`src/rtl/dp_pkg.sv`:
```
`default_nettype none
// ============================================================================
// Module   : dp_pkg
// Purpose  : Shared constants for the parametrised datapath: ALU opcode
//            encoding, status-flag bit positions and the flag vector width.
// Revision : 1.0  initial release
// ============================================================================
package dp_pkg;

    // ALU opcode encoding
    localparam logic [2:0] OP_ADD = 3'b000;
    localparam logic [2:0] OP_SUB = 3'b001;
    localparam logic [2:0] OP_AND = 3'b010;
    localparam logic [2:0] OP_OR  = 3'b011;
    localparam logic [2:0] OP_XOR = 3'b100;
    localparam logic [2:0] OP_NOT = 3'b101;
    localparam logic [2:0] OP_SHL = 3'b110;
    localparam logic [2:0] OP_SHR = 3'b111;

    // Status flag vector layout
    localparam int FLAG_W     = 4;
    localparam int FLAG_ZERO  = 0;
    localparam int FLAG_CARRY = 1;
    localparam int FLAG_NEG   = 2;
    localparam int FLAG_OVF   = 3;

    typedef logic [FLAG_W-1:0] flags_t;

endpackage : dp_pkg
`default_nettype wire

```
`src/rtl/param_datapath_if.sv`:
```
`default_nettype none
// ============================================================================
// Module   : param_datapath_if
// Purpose  : Bundle of the control, address, data and status signals between
//            the sequencer (master) and the parametrised datapath (slave).
// Ports    : master drives alu_en, alu_opcode, user_write_data, write_addr,
//            write_en, ra_addr, rb_addr; slave drives read_a, read_b,
//            wb_data, wb_valid and the four registered ALU flags.
// Revision : 1.0  initial release
// ============================================================================
interface param_datapath_if #(
    parameter int WIDTH = 8,
    parameter int NREGS = 16
);
    localparam int AW = $clog2(NREGS);

    logic             alu_en;
    logic [2:0]       alu_opcode;
    logic [WIDTH-1:0] user_write_data;
    logic [AW-1:0]    write_addr;
    logic             write_en;
    logic [AW-1:0]    ra_addr;
    logic [AW-1:0]    rb_addr;
    logic [WIDTH-1:0] read_a;
    logic [WIDTH-1:0] read_b;
    logic [WIDTH-1:0] wb_data;
    logic             wb_valid;
    logic             alu_zero;
    logic             alu_carry;
    logic             alu_neg;
    logic             alu_ovf;

    modport master (
        output alu_en, alu_opcode, user_write_data, write_addr, write_en,
               ra_addr, rb_addr,
        input  read_a, read_b, wb_data, wb_valid,
               alu_zero, alu_carry, alu_neg, alu_ovf
    );

    modport slave (
        input  alu_en, alu_opcode, user_write_data, write_addr, write_en,
               ra_addr, rb_addr,
        output read_a, read_b, wb_data, wb_valid,
               alu_zero, alu_carry, alu_neg, alu_ovf
    );

endinterface : param_datapath_if
`default_nettype wire

```
`src/rtl/dp_alu.sv`:
```
`default_nettype none
// ============================================================================
// Module   : dp_alu
// Purpose  : Purely combinational 8-operation ALU, WIDTH bits wide.
// Ports    : a, b    - operands
//            opcode  - operation select (encoding in dp_pkg)
//            result  - WIDTH-bit truncated result
//            flags   - {ovf, neg, carry, zero} at dp_pkg FLAG_* positions
// Revision : 1.0  initial release
// ============================================================================
module dp_alu
    import dp_pkg::*;
#(
    parameter int WIDTH = 8
) (
    input  logic [WIDTH-1:0]  a,
    input  logic [WIDTH-1:0]  b,
    input  logic [2:0]        opcode,
    output logic [WIDTH-1:0]  result,
    output logic [FLAG_W-1:0] flags
);

    // One extra bit holds the carry-out of the add and the borrow of the
    // subtract (the MSB of a zero-extended difference is set iff a < b).
    logic [WIDTH:0] w_sum;
    logic [WIDTH:0] w_diff;
    logic           w_carry;
    logic           w_ovf;

    assign w_sum  = {1'b0, a} + {1'b0, b};
    assign w_diff = {1'b0, a} - {1'b0, b};

    always_comb begin
        result  = '0;
        w_carry = 1'b0;
        w_ovf   = 1'b0;
        case (opcode)
            OP_ADD: begin
                result  = w_sum[WIDTH-1:0];
                w_carry = w_sum[WIDTH];
                w_ovf   = (a[WIDTH-1] == b[WIDTH-1]) &&
                          (w_sum[WIDTH-1] != a[WIDTH-1]);
            end
            OP_SUB: begin
                result  = w_diff[WIDTH-1:0];
                w_carry = w_diff[WIDTH];
                w_ovf   = (a[WIDTH-1] != b[WIDTH-1]) &&
                          (w_diff[WIDTH-1] != a[WIDTH-1]);
            end
            OP_AND: result = a & b;
            OP_OR:  result = a | b;
            OP_XOR: result = a ^ b;
            OP_NOT: result = ~a;
            OP_SHL: begin
                result  = {a[WIDTH-2:0], 1'b0};
                w_carry = a[WIDTH-1];
            end
            default: begin // OP_SHR, logical
                result  = {1'b0, a[WIDTH-1:1]};
                w_carry = a[0];
            end
        endcase
    end

    always_comb begin
        flags             = '0;
        flags[FLAG_ZERO]  = (result == '0);
        flags[FLAG_CARRY] = w_carry;
        flags[FLAG_NEG]   = result[WIDTH-1];
        flags[FLAG_OVF]   = w_ovf;
    end

endmodule : dp_alu
`default_nettype wire

```
`src/rtl/param_datapath.sv`:
```
`default_nettype none
// ============================================================================
// Module   : param_datapath
// Purpose  : NREGS x WIDTH register file (2 async read ports, 1 write port)
//            feeding an 8-op ALU. Every write, user or ALU, is captured in a
//            single writeback register on issue and committed one edge later,
//            so write latency is uniformly 2 edges at 1 write per cycle.
//            ALU status flags are registered on ALU issues only.
// Ports    : clk  - rising-edge clock
//            rst  - synchronous active-high reset (clears registers, pipe,
//                   flags; discards a pending write)
//            bus  - param_datapath_if.slave (control in, reads/status out)
// Config   : DP_BYPASS_EN - when defined, read ports forward the pending
//            writeback data on an address match (RAW hazard free).
// Revision : 1.0  initial release
// ============================================================================
module param_datapath
    import dp_pkg::*;
#(
    parameter int WIDTH = 8,
    parameter int NREGS = 16
) (
    input  logic                  clk,
    input  logic                  rst,
    param_datapath_if.slave       bus
);

    localparam int AW = $clog2(NREGS);

    logic [WIDTH-1:0]  r_regs [NREGS];
    logic [WIDTH-1:0]  r_wb_data;
    logic [AW-1:0]     r_wb_addr;
    logic              r_wb_valid;
    flags_t            r_flags;

    logic [WIDTH-1:0]  w_read_a;
    logic [WIDTH-1:0]  w_read_b;
    logic [WIDTH-1:0]  w_alu_result;
    flags_t            w_alu_flags;

    // ------------------------------------------------------------------
    // Read path
    // ------------------------------------------------------------------
`ifdef DP_BYPASS_EN
    // The pending writeback wins over the array so a dependent op issued
    // on the very next cycle sees the fresh value.
    assign w_read_a = (r_wb_valid && (r_wb_addr == bus.ra_addr)) ?
                      r_wb_data : r_regs[bus.ra_addr];
    assign w_read_b = (r_wb_valid && (r_wb_addr == bus.rb_addr)) ?
                      r_wb_data : r_regs[bus.rb_addr];
`else
    // Array only: a register being committed reads its old value until
    // the edge, so dependent ops must be spaced by one cycle.
    assign w_read_a = r_regs[bus.ra_addr];
    assign w_read_b = r_regs[bus.rb_addr];
`endif

    // ------------------------------------------------------------------
    // ALU
    // ------------------------------------------------------------------
    dp_alu #(
        .WIDTH (WIDTH)
    ) u_alu (
        .a      (w_read_a),
        .b      (w_read_b),
        .opcode (bus.alu_opcode),
        .result (w_alu_result),
        .flags  (w_alu_flags)
    );

    // ------------------------------------------------------------------
    // Issue stage: writeback register and flag register
    // ------------------------------------------------------------------
    always_ff @(posedge clk) begin
        if (rst) begin
            r_wb_data  <= '0;
            r_wb_addr  <= '0;
            r_wb_valid <= 1'b0;
            r_flags    <= '0;
        end else begin
            r_wb_valid <= bus.write_en;
            if (bus.write_en) begin
                r_wb_data <= bus.alu_en ? w_alu_result : bus.user_write_data;
                r_wb_addr <= bus.write_addr;
                if (bus.alu_en) begin
                    r_flags <= w_alu_flags;
                end
            end
        end
    end

    // ------------------------------------------------------------------
    // Commit stage: register array
    // ------------------------------------------------------------------
    always_ff @(posedge clk) begin
        if (rst) begin
            for (int i = 0; i < NREGS; i++) begin
                r_regs[i] <= '0;
            end
        end else if (r_wb_valid) begin
            r_regs[r_wb_addr] <= r_wb_data;
        end
    end

    // ------------------------------------------------------------------
    // Outputs
    // ------------------------------------------------------------------
    assign bus.read_a    = w_read_a;
    assign bus.read_b    = w_read_b;
    assign bus.wb_data   = r_wb_data;
    assign bus.wb_valid  = r_wb_valid;
    assign bus.alu_zero  = r_flags[FLAG_ZERO];
    assign bus.alu_carry = r_flags[FLAG_CARRY];
    assign bus.alu_neg   = r_flags[FLAG_NEG];
    assign bus.alu_ovf   = r_flags[FLAG_OVF];

endmodule : param_datapath
`default_nettype wire

```
`src/flat_wrapper.sv`:
```
// flat-port wrapper written by rule: the top's interface ports become plain ports
module param_datapath_flat import dp_pkg::*;
#(
    parameter int WIDTH = 8,
    parameter int NREGS = 16
)
  (clk, rst, bus_alu_en, bus_alu_opcode, bus_user_write_data, bus_write_addr, bus_write_en, bus_ra_addr, bus_rb_addr, bus_read_a, bus_read_b, bus_wb_data, bus_wb_valid, bus_alu_zero, bus_alu_carry, bus_alu_neg, bus_alu_ovf);
  param_datapath_if #(.WIDTH(WIDTH), .NREGS(NREGS)) bus_i ();
  input  logic clk;
  input  logic rst;
  input wire logic [$bits(bus_i.alu_en)-1:0] bus_alu_en;
  input wire logic [$bits(bus_i.alu_opcode)-1:0] bus_alu_opcode;
  input wire logic [$bits(bus_i.user_write_data)-1:0] bus_user_write_data;
  input wire logic [$bits(bus_i.write_addr)-1:0] bus_write_addr;
  input wire logic [$bits(bus_i.write_en)-1:0] bus_write_en;
  input wire logic [$bits(bus_i.ra_addr)-1:0] bus_ra_addr;
  input wire logic [$bits(bus_i.rb_addr)-1:0] bus_rb_addr;
  output wire logic [$bits(bus_i.read_a)-1:0] bus_read_a;
  output wire logic [$bits(bus_i.read_b)-1:0] bus_read_b;
  output wire logic [$bits(bus_i.wb_data)-1:0] bus_wb_data;
  output wire logic [$bits(bus_i.wb_valid)-1:0] bus_wb_valid;
  output wire logic [$bits(bus_i.alu_zero)-1:0] bus_alu_zero;
  output wire logic [$bits(bus_i.alu_carry)-1:0] bus_alu_carry;
  output wire logic [$bits(bus_i.alu_neg)-1:0] bus_alu_neg;
  output wire logic [$bits(bus_i.alu_ovf)-1:0] bus_alu_ovf;
  assign bus_i.alu_en = bus_alu_en;
  assign bus_i.alu_opcode = bus_alu_opcode;
  assign bus_i.user_write_data = bus_user_write_data;
  assign bus_i.write_addr = bus_write_addr;
  assign bus_i.write_en = bus_write_en;
  assign bus_i.ra_addr = bus_ra_addr;
  assign bus_i.rb_addr = bus_rb_addr;
  assign bus_read_a = bus_i.read_a;
  assign bus_read_b = bus_i.read_b;
  assign bus_wb_data = bus_i.wb_data;
  assign bus_wb_valid = bus_i.wb_valid;
  assign bus_alu_zero = bus_i.alu_zero;
  assign bus_alu_carry = bus_i.alu_carry;
  assign bus_alu_neg = bus_i.alu_neg;
  assign bus_alu_ovf = bus_i.alu_ovf;
  param_datapath #(.WIDTH(WIDTH), .NREGS(NREGS)) u_core (.clk(clk), .rst(rst), .bus(bus_i));
endmodule
```
`config.mk`:
```
export PLATFORM = asap7
export DESIGN_NAME = param_datapath_flat
export DESIGN_NICKNAME = d
export VERILOG_FILES = /design/src/rtl/dp_pkg.sv /design/src/rtl/param_datapath_if.sv /design/src/rtl/dp_alu.sv /design/src/rtl/param_datapath.sv /design/src/flat_wrapper.sv
export SDC_FILE = /design/constraint.sdc
export NUM_CORES = 1
export LEC_CHECK = 0
export ABC_AREA = 1
export BUFFER_PORTS_ARGS = -buffer_cell BUFx4_ASAP7_75t_R
export CAP_MARGIN = 20
export CORE_ASPECT_RATIO = 0.7
export CORE_MARGIN = 2.5
export CORE_UTILIZATION = 45
export CORNER = TC
export CTS_BUF_LIST = BUFx2_ASAP7_75t_R BUFx4_ASAP7_75t_R BUFx8_ASAP7_75t_R
export DETAILED_ROUTE_END_ITERATION = 12
export PLACE_DENSITY = 0.68
export REMOVE_ABC_BUFFERS = 1
export SETUP_SLACK_MARGIN = 50.0
export SYNTH_ARGS = -nofsm -noshare
export SYNTH_HDL_FRONTEND = slang
export SYNTH_HIERARCHICAL = 1
export SYNTH_MINIMUM_KEEP_SIZE = 0
export SYNTH_SLANG_ARGS = --single-unit
```
`constraint.sdc`:
```
# times in ps, capacitances in fF
create_clock -name clk -period 1270 [get_ports clk]
set_clock_uncertainty 5 [all_clocks]
set_input_delay 63.5 -clock clk [delete_from_list [all_inputs] [get_ports clk]]
set_output_delay 63.5 -clock clk [all_outputs]
set_load 2 [all_outputs]
```
* Word-level counts from Yosys, hierarchy flattened
Memories as Yosys holds them, arrays and structs flattened.
Cells that the tools add are included.
** Word-level totals
- Flip-flop bits (word level) :: 17
- RAM bits :: 128
- Input bits :: 27
- Output and inout port bits :: 29
- Logic and storage cells :: 40
- Memories :: 1
** Memories
- u_core.r_regs :: words 16, width 8, rd ports 2, clocked after memory_dff 0, write ports 16, line param_datapath.sv:30 : logic [WIDTH-1:0] r_regs [NREGS];
** Operators by class
- Add/subtract/negate cells :: 2
- Eq/ne operators :: 10
- Muxes and demuxes :: 12
- Bitwise logic cells :: 4
- Reduce and logical (&&, ||, !) cells :: 7
** Operator list (number)
- 8-bit one-hot mux with 7 select lines :: 1
- 8-bit 2-to-1 mux :: 2
- 8-bit by 8-bit adder with 9-bit output :: 1
- 3-bit equality test, second input constant :: 3
- 8-bit by 8-bit subtractor with 9-bit output :: 1
- 8-bit bitwise AND :: 1
- 8-bit logical NOT :: 1
- 8-bit NOT :: 1
- 8-bit bitwise OR :: 1
- 8-bit OR reduction :: 1
- 8-bit XOR :: 1
- 3-bit by 2-bit equality test with 1-bit output, second input constant :: 2
- 1-bit 2-to-1 mux :: 6
- 4-bit 2-to-1 mux :: 1
- 1-bit one-hot mux with 4 select lines :: 1
- 4-bit OR reduction :: 1
- 3-bit by 1-bit equality test with 1-bit output, second input constant :: 1
- 3-bit logical NOT :: 1
- 1-bit != test :: 3
- 1-bit logical AND :: 2
- 1-bit one-hot mux with 2 select lines :: 1
- 2-bit AND reduction :: 1
- 1-bit equality test :: 1

* Longest topological paths before layout
Gate-level depths: netlist (run 1).
- Depth after elaboration :: 5
- Gate-level depth with buffers :: 25
- Mapped depth without buffers :: 21

* Hierarchy
The synthesis (run 1) kept the hierarchy.
** Modules (own cells, without submodules)
- param_datapath :: times used 1, cells an instance 1080, area an instance 143.234 sq um, seq. area each 42.282 sq um
- dp_alu :: times used 1, cells an instance 228, area an instance 23.241 sq um, seq. area each 0.000 sq um

* Least setup slack after synthesis (run 1)
OpenSTA, ideal clock, no wires.
- Kind :: input-to-reg
- Start point :: in bus_ra_addr[0]
- End point :: reg u_core.r_wb_data[7] (netlist: u_core/bus.wb_data[7])
- Library setup time :: 20.3 ps
- Data arrival time :: 529.4 ps
- Required time :: 1244.7 ps
- Setup slack :: 715.3 ps
- Cell stages on the path :: 25
- Path buffers :: 5
- Cells stage by stage :: BUFx6f -> INVx3 -> BUFx12f -> BUFx12f -> NOR2x1 -> OAI21x1 -> AOI21x1 -> NAND2x1 -> NAND2x1 -> BUFx2 -> INVx1 -> FAx1 -> INVx1 -> AOI21x1 -> INVx1 -> AOI21x1 -> AOI21x1 -> OAI21x1 -> AOI21x1 -> OAI21x1 -> NAND2x2 -> BUFx2 -> AO21x1 -> AO21x1 -> AND3x1
** Between the ends
- Cells in the longest elaborated chain, start to end :: 4
- Elaborated cells on any way between the ends :: 9
- Those cells by class :: add/sub: 2; mux: 2; bitwise: 4; memory: 1
** Ends and longest elaborated chain
- from (decl) :: line flat_wrapper.sv:16 : input wire logic [$bits(bus_i.ra_addr)-1:0] bus_ra_addr;
- memory 16 x 8 bit *
- via bus_read_a[1] :: line flat_wrapper.sv:18 : output wire logic [$bits(bus_i.read_a)-1:0] bus_read_a;
- 8-bit by 8-bit subtractor with 9-bit output or 8-bit by 8-bit adder with 9-bit output (tied branches) :: line dp_alu.sv:31, dp_alu.sv:30
- 8-bit one-hot mux with 7 select lines * :: line dp_alu.sv:37 : case (opcode)
- via u_core.w_alu_flags[2] :: line param_datapath.sv:39 : flags_t w_alu_flags;
- 8-bit 2-to-1 mux * :: line param_datapath.sv:83 : r_wb_data <= bus.alu_en ? w_alu_result : bus.user_write_data;
- to (signal assigned) :: line param_datapath.sv:83
- to (decl) :: line param_datapath.sv:31 : logic [WIDTH-1:0] r_wb_data;
The timed path passes the listed nets; every way through them passes the cells marked *.
A chain may end at the register's enable or synchronous reset.

* Final worst setup path (run 1)
- Start point :: in bus_ra_addr[0]
- End point :: reg u_core.r_wb_data[7] (netlist: u_core/bus.wb_data[7])
** Between the ends
- Cells in the longest elaborated chain, start to end :: 4
- Elaborated cells on any way between the ends :: 9
- Those cells by class :: add/sub: 2; mux: 2; bitwise: 4; memory: 1
** Ends and longest elaborated chain
- memory 16 x 8 bit *
- 8-bit by 8-bit subtractor with 9-bit output (tied with other cells) :: line dp_alu.sv:31 : assign w_diff = {1'b0, a} - {1'b0, b};
- 8-bit one-hot mux with 7 select lines * :: line dp_alu.sv:37
- via u_core.w_alu_flags[2] :: line param_datapath.sv:39
- 8-bit 2-to-1 mux * :: line param_datapath.sv:83
Marks and branches as above.

==> results of run 1 <==
synthesized netlist by cell type, types with 13 or more instances:
library cell and instances:
INVx1 62, BUFx2 37, OAI21x1 213, AND3x1 18, NAND2x1 176, NAND3x1 102, AO21x1 69, OR4x1 25
BUFx3 34, BUFx6f 23, AND2x2 34, DFFHQNx1 145, AOI21x1 194, BUFx4f 13, NOR2x1 75
through the flow:
step | setup WS [ps] | std cells | area [µm²] | utilization, %
after global placement | 489 | 1372 | 164 | 45.6
final | 559 | 1404 | 169 | 47.0
after detailed placement | 494 | 1372 | 164 | 45.6
after floorplan | 707 | 1189 | 154 | -
after CTS | 569 | 1404 | 169 | 47.0
after global routing | 533 | 1404 | 169 | 47.0
area by class of cell:
type	count	share of cell area [%]
Clock inverter	15	1.17
Inverter	80	2.46
Multi-Input combinational cell	964	63.6
Tap cell	116	2.00
Timing Repair Buffer	67	3.95
Sequential cell	145	25.0
Clock buffer	17	1.76
registers in the layout (all words and copies together), names as in the netlist:
name / count
u_core/r_regs: 128
u_core/r_wb_addr: 4
u_core/r_flags: 4
u_core/bus.wb_valid: 1
u_core/bus.wb_data: 8
per-layer routing:
layer | global-route usage [%] | vias to the layer above
M2 | 22.5 | 6724
M5 | 1.43 | 0
M6 | 0 | 0
M7 | 0 | -
M1 | - | 4352
M3 | 14.0 | 957
M4 | 3.91 | 79
cells by family after synthesis:
logic type	Yosys count
AO/OA/AOI/OAI	498
XOR/XNOR	10
adder cells (fa/ha/maj)	3
buffers and inverters	199
flip-flops	145
AND/OR/NAND/NOR	453
cell usage in the layout (no fill, tap or decap), drive strengths merged, types with 18 or more instances in the layout:
cell type	netlist	layout
AND3	18	18
AO21	69	69
NAND3	104	104
BUF	119	84
DFFHQN	145	145
OR4	25	25
INV	80	93
AND2	34	34
NAND2	184	184
OAI21	213	213
NOR2	79	79
AOI21	194	194
power groups by stage:
| stage | Combinational (mW) | Clock, mW | Sequential, mW |
|---|---|---|---|
| floorplan | 0.0746 | 0 | 0.144 |
| global placement | 0.102 | 0 | 0.145 |
| detailed placement | 0.102 | 0 | 0.145 |
| CTS | 0.102 | 0.116 | 0.140 |
| global route | 0.107 | 0.120 | 0.140 |
| finish | 0.103 | 0.116 | 0.140 |
worst min-delay path by stage:
stage / end / slack [ps]
after global placement: u_core/r_regs[2][5]$_SDFFCE_PN0P_ / 47
after floorplan: u_core/r_regs[13][0]$_SDFFCE_PN0P_ / 46
after CTS: u_core/r_wb_addr[3]$_SDFFE_PP0P_ / 18
final: u_core/r_wb_addr[3]$_SDFFE_PP0P_ / 17
after detailed placement: u_core/r_regs[2][5]$_SDFFCE_PN0P_ / 47
after global routing: u_core/r_wb_addr[3]$_SDFFE_PP0P_ / 15
==> results.md, run 1 <==
- Critical Path RT: about 1300 ps
- Overall Power: 359 µW
- CP peak stage delay: 91 ps
- Net count, final: 1305
- Die Span Y: 21.1 µm
- Gpl congestion: 0.588
- Worst path buffer plus inverter count: 6
- Reg2Reg Depth: 18
- M3 wire length: 1.75 mm
- Hold Path Class: input pin to flop
- DIE WIDTH: ~28 µm
- Yosys top cell area share: about 25%
- Clk sink count: 145
- Seq/Total Area, Yosys: 25.4%
- Max Cap Viol: 0
- CTS Buf Count: 17
- Reg power frac: a little under 40%
- Share of power burned in the clock network: 32.4%
- Reg-to-reg slack, setup: ~760 ps
- Worst-path cell chain: BUFx4 -> INVx3 -> BUFx3 -> AOI21x1 -> AOI21x1 -> OAI21x1 -> NAND2x1 -> NAND2x1 -> INVx1 -> FAx1 -> INVx1 -> AOI21x1 -> INVx1 -> AOI21x1 -> AOI21x1 -> OAI21x1 -> AOI21x1 -> OAI21x1 -> NAND2x2 -> AO21x1 -> AO21x1 -> AND3x1
- Postcts setup bufs: 0
- WL/cell: 3.06 µm
- Hold path startpoint: bus_write_addr[3]
- Post-CTS Hold Fix Bufs: 0
- Crit Path Class: input pin to flop
- Least-Margin Pin Slew: 259 ps
- Ports: 56
- Area contributors post-synth: DFFHQNx1 (25%), OAI21x1 (15%), AOI21x1 (14%)
- Max-slew violation count: 0
- Async set-reset flop share out of synthesis: 0%
- Port Buffers: 55
- Critical path startpoint: bus_ra_addr[0]
- Combinational share of power: 28.7%
- GR Overflow Total: 0
- Fin Setup TNS: 0 ps
- DR iter-0 viols: approximately 220
- Tmin final: around 700 ps
- Via density: 8.63
- Sw Ratio: 38.0%
- Share of layout cells above drive strength 1: around 15%
- Simple-gate portion of the synthesized area: 29.4%
- Status: finished, final reports clean
- Type of origin of the critical path: input pin
- Root Buffer: BUFx8
- Total GRT Usage: between 8 and 9%
- Compound-cell area share of the yosys netlist: about a third
- Critical path's slowest cell: INVx3
- Worst-path clk slew: 21 ps
- Top Metal Used: M5
- Final hold vios: 0
- Core area: 359 µm²
- Area leader, netlist: DFFHQNx1
- Reg area: 42.3 µm²
- Crit share post-route: 56.0%
- Syn Area/Cell: 0.127 µm²
- Cts repair resizes: 0
- Area growth syn-to-layout: 1.41%
- Fmax: 1410 MHz
- Final setup violation count: 0
- DR WL M4: 650 µm
- Adder-cell share of the synthesized area: 0.368%
- Worst-path maximum fanout: between 60 and 70
- Fill cells: 1777
- Mapped Cells: 1308
- Residual DRC: 0
- Worst-Skew Late Latency: 71 ps
- Vias: between 10k and 15k
- HPWL Detailed: 3.06 mm
- Xor and xnor fraction of the mapped netlist area: less than 1%
- Cell variety after synth: 39
- Area of the multi-input gates: approximately 110 µm²
- Switching pwr: roughly 140 µW
- Synthesized flop and latch total: 145
- Diodes inserted: 0
- Worst hold path cell count: 2
- Worst path top cell family by delay: buffers and inverters
- Critical path arrival: between 700 and 800 ps
- Clock Path Buffers: 2
- Largest family of logic cells by synthesized area: compound AO/OA/AOI/OAI gates
- First-pass GRT wire length: around 6.3 mm
- Cell row count: 58
- Number of global-route vias before repair: 10.2k
- Largest net degree at the start of global routing: 69
- DR pass1 iterations: 4
- Worst R2R Start: u_core/r_regs[9][1]$_SDFFCE_PN0P_
- Slew HR: 19.0%
- Critical Path End Type: flop
- P per Cell Area: 2130 nW/µm²
- P_int: 222 µW
- DRT antenna net count: 0
- RSZ-0062 raised after global routing: false
- Synth Flop Type: DFFHQNx1
- Maximum vdd ir drop: 1.01 mV
- CTS tree: done
- Effective utilization at floorplan: a little under half
- Worst setup path end: u_core/bus.wb_data[7]$_SDFFE_PP0P_
- Routed WL: 4.30 mm
- WHS: 17.0 ps
- M2 WL: 1.81 mm
- Cell area after synthesis: 166 µm²
- # H-tree levels: 4
- Leak Pwr: roughly 130 nW
- Instance count on the critical path: 22
- Die area: a little under 600 µm²
- Yosys warning total: 34
- Crit path top cell by count: AOI21x1
- Reg-to-reg endpoint: u_core/bus.wb_data[6]$_SDFFE_PP0P_
Note: power is estimated with default switching activity, not from simulation.
==> inputs of run 2 (changes only) <==
--- a/config.mk
+++ b/config.mk
@@ -14,7 +14,7 @@
 export CORNER = TC
 export CTS_BUF_LIST = BUFx2_ASAP7_75t_R BUFx4_ASAP7_75t_R BUFx8_ASAP7_75t_R
 export DETAILED_ROUTE_END_ITERATION = 12
-export PLACE_DENSITY = 0.68
+export PLACE_DENSITY = 0.7
 export REMOVE_ABC_BUFFERS = 1
 export SETUP_SLACK_MARGIN = 50.0
 export SYNTH_ARGS = -nofsm -noshare
==> constraint.sdc (replaced) <==
# times in ps, capacitances in fF
create_clock -name clk -period 650 [get_ports clk]
set_clock_uncertainty 5 [all_clocks]
set_input_delay 32.5 -clock clk [delete_from_list [all_inputs] [get_ports clk]]
set_output_delay 32.5 -clock clk [all_outputs]
set_load 2 [all_outputs]
==> run 2 against run 1 <==
Against the previous run: via count increased by 0.27%; sequential cell count unchanged; design area grew 1.4%; sequential share of layout area fell by 0.35 points; power rose by 95%; combinational power rose by 95%; die area stayed put; clock power rose by 95%; cell count rose by 1.3%; register-to-register slack worse by 610 ps; sequential power rose by 95%; hold slack lost 14 ps; largest power group unchanged.
==> results.md, run 2 (synthesis gave the netlist of run 1 again) <==
- First-pass GRT wire length: 6.23 mm
- Routed WL: 4.25 mm
- Worst-path maximum fanout: 35
- Gpl congestion: a little under 0.6
- DRT antenna net count: 0
- Hold Path Class: input pin to flop
- Critical Path RT: between 600 and 700 ps
- CTS tree: done
- Worst-path clk slew: 18 ps
- Biggest register: u_core/r_regs
- Crit share post-route: between 80 and 90%
- WL/cell: 2.99 µm
- Area after DPL: roughly 170 µm²
- Final instance area: 171 µm²
- Status: finished, final reports clean
- Slew HR: 25.3%
- Net count, final: 1323
- Area growth syn-to-layout: 2.86%
- M3 wire length: 1.72 mm
- Critical path arrival: 595 ps
- Cell row count: 58
- Via density: 8.54
- Effective utilization at floorplan: 46.3%
- Port Buffers: 55
- HPWL Detailed: 3.16 mm
- # H-tree levels: 4
- Ports: 56
- Max-slew violation count: 0
- Vias: 12.1k
- Worst-Skew Late Latency: 67 ps
- Final setup violation count: 0
- CTS Buf Count: 17
- Final hold vios: 0
- Diodes inserted: 0
- Least-Margin Pin Slew: 239 ps
- Overall Power: 700 µW
- GR Overflow Total: 0
- Root Buffer: BUFx8
- Core area: ~360 µm²
- Fin Setup TNS: 0 ps
- WHS: roughly 2.9 ps
- Max reg flops: around 130
- Type of origin of the critical path: input pin
- P per Cell Area: a little over 4000 nW/µm²
- Max Cap Viol: 0
- Residual DRC: 0
- Fill cells: 1755
- Fmax: 1830 MHz
- Clk sink count: 145
- Share of layout cells above drive strength 1: 15.9%
- Leak Pwr: 135 nW
- Reg area: 42.3 µm²
- Commonest non-fill, non-tap cell in the layout: OAI21x1
- Crit Path Class: input pin to flop
- DR iter-0 viols: between 200 and 250
- DIE WIDTH: between 20 and 30 µm
- Area of the multi-input gates: 107 µm²
- Number of global-route vias before repair: 10.2k
- RSZ-0062 raised after global routing: false
- Total GRT Usage: 8.42%
- Tmin final: 548 ps
- Postcts setup bufs: 0
- DR WL M4: 645 µm
- Layout Utilization: 47.6%
- Largest net degree at the start of global routing: 36
- M2 WL: around 1.8 mm
- Maximum vdd ir drop: 1.73 mV
- Critical Path End Type: flop
- Clock Path Buffers: 2
- DR pass1 iterations: 4
- Die Span Y: 21.1 µm
- Die area: 590 µm²
- Commonest cells after routing, fill and taps aside: OAI21x1 (213), AOI21x1 (194), NAND2x1 (176)
[run 2: metal layers]
metal	vias up	part of all wire [%]	GRT usage, %
M1	4387	-	-
M2	6727	42	22.4
M3	947	40	13.5
M4	84	15	3.87
M5	0	2.1	1.58
M6	0	0	0
M7	-	0	0
[run 2: final timing paths]
| path | startpoint | endpoint | slack (ps) | cells past startpoint |
|---|---|---|---|---|
| min reg2reg | u_core/r_regs[2][7]$_SDFFCE_PN0P_ | u_core/r_regs[2][7]$_SDFFCE_PN0P_ | 47 | 1 |
| max | bus_ra_addr[0] | u_core/bus.wb_data[7]$_SDFFE_PP0P_ | 102 | 19 |
| max reg2reg | u_core/r_regs[9][0]$_SDFFCE_PN0P_ | u_core/r_flags[0]$_SDFFE_PP0P_ | 145 | 16 |
| min | bus_user_write_data[6] | u_core/bus.wb_data[6]$_SDFFE_PP0P_ | 3 | 3 |
[run 2: worst max-delay path, cell delays in order]
cell	delay, ps
BUFx4	42
INVx3	45
BUFx6f	44
AOI21x1	28
OAI21x1	16
NAND2x1	19
NAND2x1	12
NAND2x1	50
XNOR2x2	64
INVx4	15
NAND2x2	12
OAI21x1	15
AOI21x1	30
XOR2x1	29
AOI21x1	16
NAND2x2	23
AO21x1	22
AO21x1	16
AND3x1	23
[run 2: report_power, final]
part / total [mW] / switching (mW) / leakage [nW] / internal [mW]
logic: 0.201 / 0.136 / 97.6 / 0.0644
clock network: 0.226 / 0.123 / 5.94 / 0.103
registers: 0.273 / 0.00503 / 31.8 / 0.268
total: 0.700 / 0.265 / 135 / 0.435
[run 2: what timing repair did]
action / CTS / global route
endpoints found under the hold margin: 8 / 0
resized for setup: 0 / 0
hold buffers: 8 / 0
[run 2: metrics by stage]
| step | std cells | setup WS (ps) |
|---|---|---|
| global route | 1422 | 87.3 |
| finish | 1422 | 102 |
| CTS | 1422 | 115 |
| global placement | 1382 | 49.3 |
| detailed placement | 1382 | 41.5 |
| floorplan | 1189 | 118 |
[run 2: final cells by class]
type | count | area share, %
multi-input combinational | 964 | 62.7
sequential | 145 | 24.7
timing repair buffer | 85 | 4.95
inverter | 80 | 2.43
tap | 116 | 1.98
clock buffer | 17 | 1.74
clock inverter | 15 | 1.51
==> inputs of run 3 (changes only) <==
--- a/config.mk
+++ b/config.mk
@@ -5,7 +5,7 @@
 export SDC_FILE = /design/constraint.sdc
 export NUM_CORES = 1
 export LEC_CHECK = 0
-export ABC_AREA = 1
+export ABC_AREA = 0
 export BUFFER_PORTS_ARGS = -buffer_cell BUFx4_ASAP7_75t_R
 export CAP_MARGIN = 20
 export CORE_ASPECT_RATIO = 0.7
==> constraint.sdc (replaced) <==
# times in ps, capacitances in fF
create_clock -name clk -period 460 [get_ports clk]
set_clock_uncertainty 5 [all_clocks]
set_input_delay 23 -clock clk [delete_from_list [all_inputs] [get_ports clk]]
set_output_delay 23 -clock clk [all_outputs]
set_load 2 [all_outputs]
==> run 3 against run 2 <==
Against the previous run: the flow now finishes with violations (setup timing); utilization rose by 4.3 points; global-route usage rose by 0.79 points; design area fell by 5.1%; die area fell by 10%; setup slack got worse by 180 ps; sequential share of layout area rose by 1.3 points; non-clock buffer count rose by 106; via count rose by 0.45%; critical endpoint is now u_core/bus.wb_data[5]$_SDFFE_PP0P_; clock-buffer cell count rose by 2; register-to-register slack got worse by 220 ps; first-iteration DRC count rose by 110%; routed wire length fell by 1.7%.
==> results.md, run 3 <==
- Status: finished, violations left
- Failing checks: setup timing
- Fmax: 1860 MHz
- HPWL Detailed: 3.11 mm
- Synth top cells by count: NAND2x1 (171), OA211x2 (152), DFFHQNx1 (145)
- Cell area after synthesis: 146 µm²
- Via density: 8.54
- Gpl congestion: about 0.66
- Clock Path Buffers: 2
- Ports: 56
- Async set-reset flop share out of synthesis: 0%
- Crit Path Class: flop to flop
- Reg-to-reg endpoint: u_core/bus.wb_data[5]$_SDFFE_PP0P_
- Synthesized flop and latch total: 145
- DR iter-0 viols: 429
- Share of layout cells above drive strength 1: 40.6%
- Tmin final: 539 ps
- Least-Margin Pin Slew: around 250 ps
- CTS Buf Count: 17
- Final instance area: 163 µm²
- Die Span Y: between 20 and 25 µm
- Cell variety after synth: 41
- Worst-path clk slew: 18 ps
- Final worst setup slack: -78.9 ps
- Routed WL: 4.18 mm
- Core area: 313 µm²
- RSZ-0062 raised after global routing: true
- Worst Hold Path EP: u_core/bus.wb_valid$_SDFF_PP0_
- Crit share post-route: 117%
- Worst-path maximum fanout: 3
- Reg-to-reg slack, setup: -79 ps
- Root Buffer: BUFx8
- Clk sink count: between 100 and 150
- Critical Path End Type: flop
- Die area: ~530 µm²
- Worst-Skew Late Latency: 67 ps
- Area leader, netlist: DFFHQNx1
- Synth Flop Type: DFFHQNx1
- Syn Area/Cell: 0.120 µm²
- First-pass GRT wire length: between 6 and 7 mm
- DR pass1 iterations: 4
- Reg2Reg Depth: 20
- Area growth syn-to-layout: 11.7%
- Seq/Total Area, Yosys: 29.1%
- Number of global-route vias before repair: around 10k
- Cell row count: 54
- Yosys warning total: 34
- Max Cap Viol: 0
- GR Overflow Total: 0
- CTS tree: done
- WL/cell: 2.93 µm
- P per Cell Area: 6300 nW/µm²
- Max-slew violation count: 0
- Layout Utilization: 52.0%
- Final hold vios: 0
- Mapped Cells: about 1.2k
- Largest net degree at the start of global routing: 64
- Critical Path RT: 505 ps
- Slew HR: 21.8%
- Critical path arrival: approximately 580 ps
- Port Buffers: 55
- Hold Path Class: input pin to flop
- DRT antenna net count: 0
- Residual DRC: 0
- Commonest non-fill, non-tap cell in the layout: NAND2x1
- Biggest register: u_core/r_regs
- Commonest cells after routing, fill and taps aside: NAND2x1 (171), OA211x2 (152), DFFHQNx1 (145)
- Type of origin of the critical path: flop
- Area after DPL: 155 µm²
- Effective utilization at floorplan: a little under half
- Vias: 12.2k
- Final setup violation count: 11
- Total GRT Usage: 9.20%
- Worst hold path cell count: 3
- # H-tree levels: 4
- Leak Pwr: 148 nW
- Hold path startpoint: bus_write_en
- Yosys top cell area share: 29.1%
- Count leader, synth: NAND2x1
- Maximum vdd ir drop: 3.49 mV
- Max reg flops: 128
- DIE WIDTH: 26.5 µm
- Worst R2R Start: u_core/r_regs[10][0]$_SDFFCE_PN0P_
- Diodes inserted: 0
- Net count, final: 1337
- Area contributors post-synth: DFFHQNx1 (29%), OA211x2 (12%), NAND2x1 (10%)
run 3: changes by cell type in the layout (fill, tap and decap cells not counted), moves of 12 or more:
cell | previous run | this run
OAI21x1 | 213 | 110
OA21x2 | 11 | 36
OA211x2 | 4 | 152
AO21x1 | 69 | 20
OR4x1 | 25 | 4
INVx1 | 62 | 115
OR3x1 | 4 | 121
NOR2x1 | 75 | 7
OR2x2 | 0 | 12
BUFx3 | 16 | 110
NAND3x1 | 102 | 0
MAJx2 | 0 | 13
OA33x2 | 0 | 32
AOI21x1 | 194 | 26
run 3: worst max-delay path: stages, from the launching register on:
cell,delay (ps)
DFFHQNx1,67
BUFx3,26
NAND2x1,8
OA211x2,35
OA33x2,38
AND2x4,21
OR2x2,25
INVx2,10
FAx1,16
INVx1,20
FAx1,26
INVx1,14
MAJx2,24
MAJx2,24
XNOR2x2,34
OA211x2,31
OA22x2,29
INVx2,9
NAND2x1,7
OA211x2,36
AOI211x1,14
run 3: through the flow:
| stage | hold WS (ps) | setup slack, ps | std cells | power [mW] | TNS (ps) |
|---|---|---|---|---|---|
| floorplan | 14.5 | -117 | 1097 | 0.589 | -629 |
| finish | 4.36 | -78.9 | 1428 | 1.02 | -576 |
| global placement | 55.4 | -84.7 | 1375 | 0.706 | -646 |
| global route | 0.246 | -91.5 | 1428 | 1.05 | -705 |
| detailed placement | 54.1 | -83.8 | 1375 | 0.707 | -676 |
| CTS | 1.21 | -75.9 | 1426 | 1.02 | -536 |
run 3: layout make-up:
| cell class | count | area (µm²) |
|---|---|---|
| fillers | 1587 | 150 |
| multi-input cells | 828 | 88.4 |
| flip-flops and latches | 145 | 42.3 |
| repair buffers | 191 | 18.1 |
| inverters | 124 | 5.60 |
| clock buffers | 19 | 3.32 |
| well taps | 108 | 3.15 |
| clock inverters | 13 | 1.68 |
run 3: worst max path at each step:
stage,start,endpoint,slack [ps],depth (start not counted)
after global routing,u_core/r_regs[10][0]$_SDFFCE_PN0P_,u_core/bus.wb_data[5]$_SDFFE_PP0P_,-92,20
after floorplan,bus_rb_addr[0],u_core/bus.wb_data[5]$_SDFFE_PP0P_,-117,20
final,u_core/r_regs[10][0]$_SDFFCE_PN0P_,u_core/bus.wb_data[5]$_SDFFE_PP0P_,-79,20
after detailed placement,bus_rb_addr[1],u_core/bus.wb_data[5]$_SDFFE_PP0P_,-84,21
after global placement,bus_rb_addr[1],u_core/bus.wb_data[5]$_SDFFE_PP0P_,-85,21
after CTS,u_core/r_regs[10][0]$_SDFFCE_PN0P_,u_core/bus.wb_data[5]$_SDFFE_PP0P_,-76,20
run 3: layer usage:
| metal | track usage (%) | up-vias | wire length, µm | part of all wire [%] |
|---|---|---|---|---|
| M7 | 0 | - | 0 | 0 |
| M6 | 0 | 0 | 1 | 0.024 |
| M5 | 1.90 | 2 | 91 | 2.2 |
| M4 | 5.49 | 80 | 802 | 19 |
| M3 | 14.5 | 1161 | 1650 | 40 |
| M2 | 23.6 | 6475 | 1630 | 39 |
| M1 | - | 4482 | - | - |
run 3: power breakdown:
| group | switching (mW) | leakage, nW | internal (mW) |
|---|---|---|---|
| sequential | 0.0155 | 31.8 | 0.380 |
| clock | 0.162 | 6.06 | 0.155 |
| combinational | 0.152 | 110 | 0.159 |
run 3: logic make-up (layout without fill, tap and decap cells):
family	count (synthesis)	count (layout)	synth area share, %
AOI/OAI and AO/OA	403	403	33.1
and+or+nand+nor	393	393	24.2
buffers and inverters	236	347	10.3
DFF	145	145	29.1
adders and majority gates	16	16	1.59
xor gates and xnor gates	16	16	1.77
run 3: repair_timing:
action | in CTS | in global routing
setup buffers | 6 | 2
setup endpoints to repair | 11 | 12
pin swaps | 25 | 17
gates resized for setup | 12 | 2
hold buffers | 13 | 0
endpoints found under the hold margin | 13 | 0
